[config.mk]
export PLATFORM = asap7
export DESIGN_NAME = pipe_stage_reg
export DESIGN_NICKNAME = d
export VERILOG_FILES = /design/src/rtl/pipe_stage_reg.sv
export SDC_FILE = /design/constraint.sdc
export NUM_CORES = 1
export LEC_CHECK = 0
export BUFFER_PORTS_ARGS = -buffer_cell BUFx4_ASAP7_75t_R
export CAP_MARGIN = 0
export CORE_ASPECT_RATIO = 1.1
export CORE_MARGIN = 1
export CORE_UTILIZATION = 40
export CORNER = BC
export CTS_BUF_LIST = BUFx4_ASAP7_75t_R BUFx8_ASAP7_75t_R
export DETAILED_ROUTE_END_ITERATION = 16
export MAX_ROUTING_LAYER = M5
export SLEW_MARGIN = 20
export SYNTH_ARGS = -nofsm -noshare
export SYNTH_HDL_FRONTEND = slang
export SYNTH_SLANG_ARGS = --single-unit
[constraint.sdc]
# times in ps, capacitances in fF
create_clock -name CLK -period 380 [get_ports CLK]
set_clock_uncertainty 20 [all_clocks]
set_input_delay 76 -clock CLK [delete_from_list [all_inputs] [get_ports CLK]]
set_output_delay 76 -clock CLK [all_outputs]
set_load 0.5 [all_outputs]
[src/rtl/pipe_stage_reg.sv]
// pipe_stage_reg: two-entry skid-buffered pipeline stage.
// A main register drives the outputs, and a skid register absorbs the one
// entry that can arrive while the downstream stage is stalling. ready_out
// depends only on registered state, so ready_in never reaches it
// combinationally. Control bits are forced to zero on every bubble, which
// keeps side-effecting controls such as MemWrite from firing on a dead slot.
// Optional feature: define PIPE_STAGE_REG_PERF_CNT_EN to add the stall_cnt
// port and its saturating downstream-stall counter (parameter CNT_W).
module pipe_stage_reg #(
  parameter int DATA_W = 69,
  parameter int CTRL_W = 3
`ifdef PIPE_STAGE_REG_PERF_CNT_EN
  , parameter int CNT_W = 16
`endif
) (
  input  logic              CLK,
  input  logic              rst,
  input  logic              valid_in,
  output logic              ready_out,
  input  logic [CTRL_W-1:0] ctrl_in,
  input  logic [DATA_W-1:0] data_in,
  input  logic              flush,
  output logic              valid_out,
  input  logic              ready_in,
  output logic [CTRL_W-1:0] ctrl_out,
  output logic [DATA_W-1:0] data_out
`ifdef PIPE_STAGE_REG_PERF_CNT_EN
  , output logic [CNT_W-1:0] stall_cnt
`endif
);

  logic              mainValid;
  logic [CTRL_W-1:0] mainCtrl;
  logic [DATA_W-1:0] mainData;
  logic              skidValid;
  logic [CTRL_W-1:0] skidCtrl;
  logic [DATA_W-1:0] skidData;
  logic              acceptIn;
  logic              mainFree;

  // The stage can take an entry whenever the skid slot is empty. skidValid
  // is a flop, so ready_out is registered as well.
  assign ready_out = ~skidValid;
  assign acceptIn  = valid_in & ready_out;
  // Main can be overwritten this edge if it is empty or its entry is leaving.
  assign mainFree  = ~mainValid | ready_in;

  assign valid_out = mainValid;
  assign ctrl_out  = mainValid ? mainCtrl : '0;
  assign data_out  = mainData;

  // Main and skid update together. Flush overrides every move. When main
  // frees up, it refills from skid first (to keep ordering) or else from the
  // input. If main is stuck, a new arrival parks in skid.
  always_ff @(posedge CLK or negedge rst) begin
    if (!rst) begin
      mainValid <= 1'b0;
      mainCtrl  <= '0;
      mainData  <= '0;
      skidValid <= 1'b0;
      skidCtrl  <= '0;
      skidData  <= '0;
    end else if (flush) begin
      mainValid <= 1'b0;
      mainCtrl  <= '0;
      skidValid <= 1'b0;
      skidCtrl  <= '0;
    end else if (mainFree) begin
      if (skidValid) begin
        mainValid <= 1'b1;
        mainCtrl  <= skidCtrl;
        mainData  <= skidData;
        skidValid <= acceptIn;
        if (acceptIn) begin
          skidCtrl <= ctrl_in;
          skidData <= data_in;
        end else begin
          skidCtrl <= '0;
        end
      end else begin
        mainValid <= acceptIn;
        if (acceptIn) begin
          mainCtrl <= ctrl_in;
          mainData <= data_in;
        end else begin
          mainCtrl <= '0;
        end
      end
    end else if (acceptIn) begin
      skidValid <= 1'b1;
      skidCtrl  <= ctrl_in;
      skidData  <= data_in;
    end
  end

`ifdef PIPE_STAGE_REG_PERF_CNT_EN
  logic [CNT_W-1:0] stallCnt;

  assign stall_cnt = stallCnt;

  // Count the cycles in which a valid entry is presented but refused. The
  // counter saturates and survives flush, so only reset clears it.
  always_ff @(posedge CLK or negedge rst) begin
    if (!rst) begin
      stallCnt <= '0;
    end else if (mainValid && !ready_in && (stallCnt != '1)) begin
      stallCnt <= stallCnt + 1'b1;
    end
  end
`endif

endmodule

* Yosys cells after proc, flatten, opt, wreduce, memory -nomap -nowiden
Index checks and enable logic that the tools add are counted.
Cells by class: div/mod/pow operators 0, mux-type cells 21, equality and inequality tests 2, reductions and logical operators 6, multipliers 0, order comparisons 0, bitwise operators 5, add/sub/neg operators 0, shift operators 0
Operators with widths (count):
- $mux 69 | 5
- $mux 3 | 9
- $mux 1 | 7
- $reduce_and 2->1 | 2
- $reduce_bool 2->1 | 2
- $ne 3x3->1 const B | 1
- $not 1->1 | 3
- $reduce_and 3->1 | 1
- $reduce_bool 3->1 | 1
- $ne 2x2->1 const B | 1
- $and 1x1->1 | 1
- $or 1x1->1 | 1
Storage, ports and cells: register bits 146, bits in read-only memories 0, latch bits 0, input bits 77, output and inout port bits 74, logic and storage cells 40, memories 0, RAM bits 0

* Logic depth before layout (Yosys ltp)
Gate-level depths: netlist of run 1.
depth after elaboration 6, gate-level depth with buffers 7, mapped depth without buffers 4

* Least setup slack after synthesis of run 1
No wires, ideal clock.
kind input -> register, start point in flush, end point reg mainData[26] (netlist: data_out[26]), arrival 190.6 ps, library setup time 15.0 ps, stages 6, path buffers 2, required time 345.0 ps, slack 154.3 ps, cells stage by stage INVx1 -> OA211x2 -> BUFx6f -> BUFx6f -> OA211x2 -> AOI21x1
On the way: cells in the longest elaborated chain, start to end 2
RTL lines:
- from (decl) | line 22 | input logic flush,
- $not 1->1 (no line)
- $reduce_and 3->1 (no line)
- to (signal assigned) | line 72 | mainData <= skidData;
- to (signal assigned) | line 84 | mainData <= data_in;
- to (decl) | line 34 | logic [DATA_W-1:0] mainData;
No other way between the ends. A chain may end at the register's enable or synchronous reset.

* Worst setup path after layout of run 1
start point reg skidValid, end point out ready_out
On the way: cells in the longest elaborated chain, start to end 1
RTL lines:
- from (decl) | line 35 | logic skidValid;
- from (signal assigned) | line 73 | skidValid <= acceptIn;
- $not 1->1 | line 43 | assign ready_out = ~skidValid;
- to (decl) | line 19 | output logic ready_out,
No other way between the ends.

==> results of run 1 <==
==> state kept, by name (all words and copies together), names as in the netlist <==
signal     cells
valid_out      1
skidValid      1
mainCtrl       3
data_out      69
skidData      69
skidCtrl       3
==> cells in the final DEF, fill, tap and decap left out <==
master | netlist | routed
BUFx3_ASAP7_75t_R | 3 | 4
NOR2x2_ASAP7_75t_R | 1 | 1
OR2x6_ASAP7_75t_R | 1 | 1
AO32x1_ASAP7_75t_R | 3 | 3
OA211x2_ASAP7_75t_R | 73 | 73
TIEHIx1_ASAP7_75t_R | 1 | 146
BUFx8_ASAP7_75t_R | 0 | 17
OA21x2_ASAP7_75t_R | 2 | 2
OR3x2_ASAP7_75t_R | 0 | 1
AND3x1_ASAP7_75t_R | 3 | 3
AND2x2_ASAP7_75t_R | 2 | 2
AOI21x1_ASAP7_75t_R | 70 | 70
DFFASRHQNx1_ASAP7_75t_R | 146 | 146
NAND2x1_ASAP7_75t_R | 72 | 72
BUFx6f_ASAP7_75t_R | 12 | 6
INVx1_ASAP7_75t_R | 76 | 76
INVx2_ASAP7_75t_R | 0 | 2
INVx5_ASAP7_75t_R | 0 | 6
BUFx4_ASAP7_75t_R | 0 | 151
INVx3_ASAP7_75t_R | 0 | 1
NOR2x1_ASAP7_75t_R | 72 | 72
AO21x1_ASAP7_75t_R | 72 | 72
AND4x2_ASAP7_75t_R | 0 | 1
INVx4_ASAP7_75t_R | 0 | 5
==> cell type report <==
type                    instances  area (um2)  area share
flip-flops and latches        146        55.3       0.437
multi-input cells             373        37.1       0.293
repair buffers                160        16.5       0.131
tie cells                     146        6.39      0.0505
well taps                     122        3.56      0.0281
inverters                      76        3.32      0.0263
clock buffers                  18        3.08      0.0243
clock inverters                14        1.24     0.00979
==> path summary, 6_finish.rpt <==
path,start,to,slack (ps)
max,skidValid,ready_out,56
min,rst,data_out[34],4
max reg2reg,skidValid,data_out[23],79
min reg2reg,data_out[4],data_out[4],19
max in group asynchronous,rst,skidData[1],240
min in group CLK,flush,valid_out,8
==> stage by stage <==
stage / total power (W) / utilization / instances
3_3_place_gp: 0.00116 / 0.494 / 1023
2_1_floorplan: 0.00101 / - / 788
3_5_place_dp: 0.00116 / 0.494 / 1023
4_1_cts: 0.00163 / 0.512 / 1055
6_report: 0.00162 / 0.512 / 1055
5_1_grt: 0.00168 / 0.512 / 1055
==> power groups by stage <==
stage | clock (W) | sequential [W] | combinational, W
3_5_place_dp | 0 | 0.000782 | 0.000382
5_1_grt | 0.000495 | 0.000778 | 0.000403
3_3_place_gp | 0 | 0.000783 | 0.000379
6_report | 0.000472 | 0.000770 | 0.000381
4_1_cts | 0.000479 | 0.000772 | 0.000383
2_1_floorplan | 0 | 0.000770 | 0.000237
==> kinds of logic (layout without fill, tap and decap cells) <==
| group | Yosys count | after routing | synth area share |
|---|---|---|---|
| compound gates | 220 | 220 | 0.235 |
| buf+inv | 123 | 268 | 0.0766 |
| flops | 146 | 146 | 0.553 |
| other cells | 1 | 146 | 0.000437 |
| simple gates | 153 | 153 | 0.135 |
==> Yosys cell counts <==
library cell             count
DFFASRHQNx1_ASAP7_75t_R    146
INVx1_ASAP7_75t_R           76
OA211x2_ASAP7_75t_R         73
AO21x1_ASAP7_75t_R          72
NAND2x1_ASAP7_75t_R         72
NOR2x1_ASAP7_75t_R          72
AOI21x1_ASAP7_75t_R         70
BUFx2_ASAP7_75t_R           32
BUFx6f_ASAP7_75t_R          12
AND3x1_ASAP7_75t_R           3
AO32x1_ASAP7_75t_R           3
BUFx3_ASAP7_75t_R            3
AND2x2_ASAP7_75t_R           2
OA21x2_ASAP7_75t_R           2
AND4x1_ASAP7_75t_R           1
NOR2x2_ASAP7_75t_R           1
OR2x6_ASAP7_75t_R            1
OR3x1_ASAP7_75t_R            1
TIEHIx1_ASAP7_75t_R          1
==> layer usage <==
metal | global-route usage | part of all wire
M3 | 0.142 | 0.46
M7 | - | 0
M5 | 0.0268 | 0.045
M6 | - | 0
M4 | 0.0283 | 0.089
M2 | 0.183 | 0.41
==> summary.md, run 1 <==
The tools report the wire length the detailed router placed on M2 as 799 um. The logs give 0.474 for the part of the power in registers and 0.405 for the initial core utilization. Traced cell by cell, the critical path runs through BUFx6f, BUFx4. The slew at the pin with the worst max-slew slack came out at 243 ps. On the final layout, the worst hold slack is 4.04 ps. The cell accounting for the most synthesized area was DFFASRHQNx1_ASAP7_75t_R.

The buffer levels on the longest clock path came out at 2. At the worst endpoint, the arrival time is 228 ps. For this run, the slowest stage of the critical path takes 49 ps.

For the placed cell area, the log shows 122 um2. With fillers left out, the area of the finished cells amounts to 127 um2. The net count of the finished layout is 997, and the top achievable clock speed is 3090 MHz. Yosys attributes the largest share of cell area to DFFASRHQNx1_ASAP7_75t_R, OA211x2_ASAP7_75t_R, AOI21x1_ASAP7_75t_R, AO21x1_ASAP7_75t_R, NAND2x1_ASAP7_75t_R. The critical path contains buffers and inverters numbering 2 combined.

The number of clock buffers added by TritonCTS is 17. In this run, distinct cell masters in the synthesized netlist total 19. The routed layout has 6701 vias. The layout-stage area growth over the synthesis result is 26.4%. The type of the most critical hold path was primary input to async pin. For the gate count of the mapped netlist, the log shows 643. In this run the static leakage power is 62.0 nW.

The total count of hold-check failures in the final report came out at 0. The standard-cell row count came out at 61. The cell depth of the worst setup path is 2, and the final setup TNS is 0 ps. The tools report the worst setup timing slack at the placement stage as 86.6 ps. The tool flagged a number of max-cap violations equal to 0.

The height of the chip was 18.6 um; the sum of routed wire length over all layers was 1970 um. The kind of launch point of the worst setup path was a flip-flop. The total standard cell area after synthesis is 100 um2, and the switching share of total power is 0.300.

STA puts the critical path data required time at 284 ps. The combinational fraction of design power was 0.235; the final critical delay including setup and external delays was 324 ps. The tools report the detailed-routing iteration count for the pre-antenna-repair pass as 4. For the wire length of the first global-routing pass, the log shows 3110 um. The maximum number of pins on one net before global-route repair is 79. Dividing the detail-routed wire length by the instance count gives 1.87 um. After the first detailed-routing iteration, the DRC count stood at 153. The maximum fanout along the worst path is 78, and the total track usage is 0.100. Dividing total power by cell area gives a power density of 12800 nW/um2. The run gives 6036 as the number of global-route vias before repair. The routed design uses 908 um of M3 wire. The number of gates resized after CTS was 0. The layout has 1377 filler cells. The sequential element share of the synthesized area came out at 0.553.

The number of hold buffers added after CTS was 0. For the clock network fraction of design power, the log shows 0.291. The category of the worst setup path capture point was an output pin. The internal power of the cells totals 0.00114 W.

Cell type of the slowest stage on the worst timing path: BUFx4_ASAP7_75t_R. The number of max-slew violations in the final report was 0. The floorplan step defined a die boundary enclosing 318 um2.

The family of cells with the greatest summed delay on the critical path is buffers and inverters. The detail route stage leaves a number of antenna-violating nets equal to 0. The worst setup path is of the flip-flop to output pin kind. In this run the clock root is driven by a BUFx4_ASAP7_75t_R.

The horizontal extent of the die was 17.1 um. The count of unresolved DRC violations after routing is 0. For the M4 layer wire length in the routed design, the log shows 175 um. Fraction of layout cells with a size suffix above 1: 0.293.

For this design, the sink count on the clock tree is 146. The region available for standard cell placement spans 247 um2. Summed over all nets, the switching power comes to 0.000487 W. For the worst-skew pair, the clock arrives at the later sink with an insertion delay of 59 ps. After clock tree synthesis, the clock-pin slew on the worst setup and hold paths is 13 ps. The maximum VDD drop was 3380 uV. For the routability congestion estimate, the log shows 0.567. Setup repair after global routing left no endpoint under its margin. The number of port buffers was 150; the count of yosys warnings during synthesis was 1. The clock tree synthesis step divided the H-tree into 4 levels. The total overflow left after global routing is 0.

Once the clock tree was built, the setup fixing pass inserted 0 buffers. Detailed placement finished with a half-perimeter wire length of 1350 um. The area share of the leading cell type in the synthesized netlist came out at 0.553. TritonCTS built the clock tree. The post-route fraction of the period consumed by the critical path is 0.853. Synthesis inferred 146 register bits. Depth of the worst register-to-register path: 4.

The headroom to the max-slew limit is 0.242, and the count of final setup violators is 0. Pin placement for this block handled 151 I/O pins. The run finished with clean final reports. The detail-routed via count per cell is 6.35, and the average size of a mapped cell is 0.156 um2.

Setup slack closes at 56.0 ps. 0 antenna diodes ended up in the layout.
No activity file was read; power rests on OpenSTA's default activity.
==> run 2, diff against run 1 <==
--- a/config.mk
+++ b/config.mk
@@ -7,6 +7,8 @@
 export LEC_CHECK = 0
 export BUFFER_PORTS_ARGS = -buffer_cell BUFx4_ASAP7_75t_R
 export CAP_MARGIN = 0
+export CELL_PAD_IN_SITES_DETAIL_PLACEMENT = 0
+export CELL_PAD_IN_SITES_GLOBAL_PLACEMENT = 2
 export CORE_ASPECT_RATIO = 1.1
 export CORE_MARGIN = 1
 export CORE_UTILIZATION = 40
@@ -14,6 +16,7 @@
 export CTS_BUF_LIST = BUFx4_ASAP7_75t_R BUFx8_ASAP7_75t_R
 export DETAILED_ROUTE_END_ITERATION = 16
 export MAX_ROUTING_LAYER = M5
+export PLACE_DENSITY_LB_ADDON = 0.1
 export SLEW_MARGIN = 20
 export SYNTH_ARGS = -nofsm -noshare
 export SYNTH_HDL_FRONTEND = slang
==> run 2 against run 1 <==
Effect of this change: critical path depth stayed put; sequential cell count stayed put; global-route usage is 0.91 points higher; first-iteration DRC count is 24% higher; via count is 3.6% higher; setup slack worse by 0.44 ps; clock power is 1% lower; sequential power hardly changed; clock-buffer cell count is 1 higher; largest power group unchanged; combinational power is 1% higher; sequential share of layout area hardly changed; core utilization is 0.053 points lower.
==> summary.md, run 2 (synthesized netlist as in run 1, its figures left out) <==
The flow ran to the end, and the final reports show no timing, DRC or antenna violations. VDD sags by at most 3510 uV. The run gives 284 ps as the required time at the endpoint of the critical path.

Data on the critical path arrives at its endpoint at 228 ps. The final setup TNS came out at 0 ps. After layout, the worst setup slack is 55.6 ps. The delay contributed by the slowest stage of the critical path is 52 ps, and the horizontal extent of the die is 17.1 um. The antenna diode count is 0. The logs give 0 for the number of max-slew violations in the final report and 0 for the count of unresolved DRC violations after routing. The critical path goes through BUFx3, BUFx4. Worst setup timing slack at the placement stage: 88.3 ps. The finished layout holds 1056 standard cells, fillers aside.

The first global-routing pass estimated 3390 um of wire. The tools report the number of clock buffers inserted by TritonCTS as 17. The run gives 2 as the buffer levels on the longest clock path. The category of the worst setup path capture point is an output pin.

The run gives 4 as the H-tree depth reported by CTS. In this run, the number of DRC markers left after iteration 0 of detailed routing was 190. Post-cts hold buffer count: 0.

The area of the placeable core was 247 um2; the wire length the detailed router placed on M2 was 834 um. The slew at the pin with the worst max-slew slack was 257 ps; the clock sink count was 146. For this design the static power due to leakage is 61.7 nW. For the clock network fraction of design power, the log shows 0.286. The smallest clock period supported by the final layout is computed as 324 ps.

Setup repair after global routing left no endpoint under its margin. The clock edge transition at the registers on the reported setup and hold paths is 13 ps, and the worst-skew pair later-pin latency is 58 ps. The HPWL after detailed placement is 1450 um. 151 I/O pins were placed.

The combinational fraction of design power was 0.238; the standard-cell row count was 61. The fraction of layout cells with a size suffix above 1 is 0.293. The analysis attributes to net switching a power of 0.000483 W. The layout-stage area growth over the synthesis result was 26.3%. Clock tree synthesis selected as its root buffer the cell BUFx4_ASAP7_75t_R. The critical path contains buffers and inverters numbering 2 combined. The number of global-route vias before repair is 6606. Most frequent standard cell in the layout excluding fill and tap cells: BUFx4_ASAP7_75t_R.

The aggregate global routing overflow was 0. Type of the most critical hold path: primary input to async pin. On the critical path, the stage with the largest delay is an instance of BUFx3_ASAP7_75t_R. In this design, the largest share of critical-path delay is due to buffers and inverters. The net count of the finished layout was 999; the part of the power in registers was 0.476. The length of routed M3 wiring is 1050 um. The headroom to the max-slew limit was 0.196. TritonCTS built the clock tree.

Max-cap violations in this run came to 0. Kind of launch point of the worst setup path: a flip-flop. The number of placed instances, taps included, is 1025. In the layout the commonest cells are BUFx4_ASAP7_75t_R, DFFASRHQNx1_ASAP7_75t_R, TIEHIx1_ASAP7_75t_R. Before antenna repair, the detailed router went through 4 iterations. The total count of hold-check failures in the final report was 0.

The M4 layer wire length in the routed design is 170 um, and the sum of routed wire length over all layers is 2140 um. The setup path with the least slack is of type flip-flop to output pin. The total track usage was 0.109; the wire length per cell was 2.03 um. The cell-internal power came out at 0.00114 W. The filler cells instantiated in the layout total 1288. After clock tree synthesis, the repair step resized 0 gates. Dividing the detail-routed via count by the number of cells gives 6.57. For the post-CTS setup buffer count, the log shows 0.

Setup violations remaining at the end of the flow were counted as 0. The switching share of total power was 0.297; the routability congestion estimate was 0.572. The maximum number of pins on one net before global-route repair was 99; the number of antenna-violating nets in the routed design was 0. In this run the vertical extent of the chip is 18.6 um.

The count of buffers added on input and output ports is 150. Timing would allow up to 3080 MHz. The post-route fraction of the period consumed by the critical path is 0.854, and the maximum fanout along the worst path is 69. The total power per unit cell area is 12800 nW/um2.

The logs give 0.405 for the initial core utilization and 318 um2 for the die area. The detailed router placed 6941 vias in this run.
-- run 2: cell types whose count changed in the layout (fill, tap and decap cells not counted) --
cell and change:
BUFx3_ASAP7_75t_R +5, INVx4_ASAP7_75t_R -4, BUFx6f_ASAP7_75t_R -3, INVx3_ASAP7_75t_R +3, BUFx4_ASAP7_75t_R +1, INVx5_ASAP7_75t_R -1
-- run 2: per-stage QoR --
stage	util	instance area (um2)	power, W	hold slack (ps)
after floorplan	-	106	0.00101	18.0
after detailed placement	0.494	122	0.00117	19.4
after global routing	0.511	126	0.00168	4.40
after global placement	0.494	122	0.00116	19.1
after CTS	0.511	126	0.00163	5.68
final	0.511	126	0.00162	7.02
-- run 2: path summary, 6_finish.rpt --
path                              startpoint            to  slack, ps  depth (start not counted)
min in group CLK                       flush     valid_out          8                          2
worst min register to register  data_out[48]  data_out[48]         19                          1
max in group asynchronous                rst  data_out[21]        224                          2
worst max register to register     valid_out   skidData[7]         86                          5
worst min-delay path                     rst  data_out[31]          7                          1
worst max-delay path               skidValid     ready_out         56                          2
-- run 2: area by class of cell --
class	instances	area, um2	share of cell area
inverters	76	3.32	0.0263
flip-flops and latches	146	55.3	0.438
multi-input cells	373	37.1	0.293
well taps	122	3.56	0.0281
clock buffers	19	3.18	0.0251
repair buffers	162	16.5	0.131
tie cells	146	6.39	0.0505
clock inverters	12	1.01	0.00796
-- run 2: worst reg2reg max path, stage by stage (launching register included) --
cell                     delay [ps]
DFFASRHQNx1_ASAP7_75t_R          64
NOR2x2_ASAP7_75t_R               24
AND4x2_ASAP7_75t_R               32
BUFx6f_ASAP7_75t_R               25
NOR2x1_ASAP7_75t_R              101
AO21x1_ASAP7_75t_R               21
-- run 2: layer usage --
layer	track usage	share of wire
M4	0.0246	0.079
M6	-	0
M5	0.0275	0.042
M2	0.199	0.39
M7	-	0
M3	0.162	0.49
-- run 2: power groups by stage --
stage / registers (W) / logic [W] / clock network [W]
after floorplan: 0.000770 / 0.000237 / 0
after global placement: 0.000780 / 0.000382 / 0
after detailed placement: 0.000783 / 0.000387 / 0
after CTS: 0.000772 / 0.000388 / 0.000473
after global routing: 0.000779 / 0.000407 / 0.000489
final: 0.000772 / 0.000386 / 0.000465
==> run 3, diff against run 2 <==
--- a/config.mk
+++ b/config.mk
@@ -17,6 +17,7 @@
 export DETAILED_ROUTE_END_ITERATION = 16
 export MAX_ROUTING_LAYER = M5
 export PLACE_DENSITY_LB_ADDON = 0.1
+export REMOVE_ABC_BUFFERS = 1
 export SLEW_MARGIN = 20
 export SYNTH_ARGS = -nofsm -noshare
 export SYNTH_HDL_FRONTEND = slang
==> run 3 against run 2 <==
Effect of this change: register-to-register slack improved by 7 ps; global-route usage decreased by 0.24 points; cell count about the same; sequential power about the same; setup slack improved by 38 ps; core utilization increased by 0.29 points; critical path depth increased by 3; worst hold slack got worse by 6.0 ps; via count decreased by 1.1%; design area increased by 0.58%; routed wire length decreased by 1.9%; critical path type is now flip-flop to flip-flop; largest cell class unchanged; largest power group unchanged; highest routed layer unchanged.
==> summary.md, run 3 (synthesized netlist as in run 1, its figures left out) <==
The count of final setup violators was 0; the detailed-routing iteration count for the pre-antenna-repair pass was 3. The die covers 318 um2. For this run, design rule violations remaining after detail routing come to 0.

STA classifies the critical path startpoint as a flip-flop. The global-route M3 utilization was 0.163. Data on the critical path arrives at its endpoint at 319 ps. Post-CTS setup buffer count: 0. The run gives 0 as the total count of hold-check failures in the final report.

TritonCTS created 17 clock buffers. The run gives 0.188 as the M2 usage. The worst-case IR drop observed on VDD is 3900 uV.

The setup path with the least slack is of type flip-flop to flip-flop. The die is 18.6 um tall. The headroom to the max-slew limit is 0.326, and the max-capacitance violation count is 0.

Setup repair after global routing left no endpoint under its margin. The clock edge transition at the registers on the reported setup and hold paths is 14 ps. The tree is rooted in a BUFx4_ASAP7_75t_R. After clock tree synthesis, the repair step resized 0 gates. For the number of max-slew violations in the final report, the log shows 0. Fill cells in the final layout number 1279. Most frequent standard cell in the layout excluding fill and tap cells: BUFx4_ASAP7_75t_R. The flow ran to the end, and the final reports show no timing, DRC or antenna violations. The floorplan step set the die width to 17.1 um. Input and output buffers added on the ports amount to 150. The run gives 59 ps as the worst-skew pair later-pin latency.

The maximum fanout along the worst path was 76. The top cell types in the final layout, fill and taps aside, are BUFx4_ASAP7_75t_R, DFFASRHQNx1_ASAP7_75t_R, TIEHIx1_ASAP7_75t_R. Number of primary I/O pins: 151.

The delay contributed by the slowest stage of the critical path came out at 64 ps. The total track usage is 0.107. The antenna diode count is 0, and the layout-stage area growth over the synthesis result is 27.0%.

On the critical path, the stage with the largest delay is an instance of DFFASRHQNx1_ASAP7_75t_R. The combined area of the multi-input logic cells is 37.1 um2, and the final critical delay including setup and external delays is 287 ps. The logs give 1024 for the total placed cells including tap cells and 63.1 nW for the static power due to leakage. Entering global routing, the biggest net connects 139 pins. The logs give 0.405 for the initial core utilization and 61 for the standard-cell row count. Total power for the finished layout comes to 0.00163 W. The net count of the finished layout is 999, and the M4 global-route usage is 0.0261. The aggregate global routing overflow was 0. The post-route fraction of the period consumed by the critical path was 0.754. Buffers inserted to repair hold after CTS numbered 0.

The category of the worst setup path capture point is a flip-flop. The tools report the clock sink count as 146. Peak-usage layer in the global routing report: M2. TritonCTS built the clock tree.

In this run the remaining antenna-violating nets after routing total 0. The via count of the routed design was 6868. The wire length per cell was 1.99 um; the total power per unit cell area was 12800 nW/um2. At the worst endpoint, the required time is 412 ps. At the pin with the least slew margin, the transition time is 216 ps. No sink is reached through more buffers than the 2 on the longest clock path.

Traced cell by cell, the critical path runs through NOR2x2, AND4x2, BUFx24, NOR2x1, AO21x1. After the flow finishes, the layout carries non-filler instances totaling 1057. The floorplan step defined a core boundary enclosing 247 um2. The sequential cells in the finished layout cover a total of 55.3 um2.

The type of the most critical hold path was primary input to async pin. In this run, the number of DRC markers left after iteration 0 of detailed routing was 174. In the routed layout, each cell is associated on average with a via count of 6.50.

The tools report the number of global-route vias before repair as 6654. After detailed routing, the total wire length is 2100 um. The fraction of layout cells with a size suffix above 1 is 0.294, and the wire length of the first global-routing pass is 3370 um. At the end of routability-driven placement, the weighted congestion stood at 0.579. CTS built an H-tree with a depth of 4. After legalization and detailed placement, the total HPWL measured 1400 um. Derived from the worst setup path, the maximum achievable clock frequency is 3490 MHz.
==> run 3: changes by cell type in the layout (fill, tap and decap cells not counted) <==
cell	change
BUFx3_ASAP7_75t_R	-4
BUFx4_ASAP7_75t_R	+2
BUFx6f_ASAP7_75t_R	+2
INVx3_ASAP7_75t_R	+2
BUFx16f_ASAP7_75t_R	+1
BUFx24_ASAP7_75t_R	+1
BUFx8_ASAP7_75t_R	-1
INVx2_ASAP7_75t_R	-1
INVx4_ASAP7_75t_R	-1
==> run 3: path summary, 6_finish.rpt <==
check / from / endpoint / slack [ps] / cells past startpoint
setup / recovery: valid_out / skidData[18] / 93 / 5
hold / removal: rst / data_out[11] / 1 / 1
setup reg to reg: valid_out / skidData[18] / 93 / 5
hold reg to reg: data_out[56] / data_out[56] / 19 / 1
max in group asynchronous: rst / skidData[41] / 219 / 2
min in group CLK: flush / valid_out / 6 / 2
==> run 3: critical path, delay by kind of cell (launching register included) <==
family,cells,cell delay (ps)
compound gates,1,19
buf+inv,1,34
simple gates,3,95
flops,1,64
==> run 3: layout make-up <==
cell class | instances | area share
tie cells | 146 | 0.0502
well taps | 122 | 0.0280
repair buffers | 162 | 0.136
flip-flops and latches | 146 | 0.435
inverters | 76 | 0.0261
clock buffers | 20 | 0.0252
clock inverters | 12 | 0.00791
multi-input cells | 373 | 0.292
==> run 3: per-stage QoR <==
stage / TNS, ps / hold WS [ps] / area (um2) / setup WS (ps) / util
floorplan: -51743 / 18.0 / 102 / -452 / -
global placement: 0 / 19.2 / 123 / 85.8 / 0.496
finish: 0 / 1.06 / 127 / 93.3 / 0.514
detailed placement: 0 / 19.3 / 123 / 77.4 / 0.496
global route: 0 / 2.81 / 127 / 93.0 / 0.514
CTS: 0 / 4.54 / 127 / 99.6 / 0.513
==> run 3: power breakdown <==
| group | total (W) | internal (W) | switching [W] |
|---|---|---|---|
| registers | 0.000772 | 0.000677 | 0.0000949 |
| logic | 0.000386 | 0.000230 | 0.000156 |
| clock network | 0.000468 | 0.000234 | 0.000234 |
| total | 0.00162 | 0.00114 | 0.000484 |
==> run 3: layer usage <==
metal | wire, um | share of wire | vias to the layer above
M4 | 161 | 0.077 | 94
M2 | 811 | 0.39 | 3858
M5 | 84 | 0.040 | 0
M6 | 0 | 0 | 0
M1 | - | - | 2533
M3 | 1050 | 0.50 | 383
M7 | 0 | 0 | -
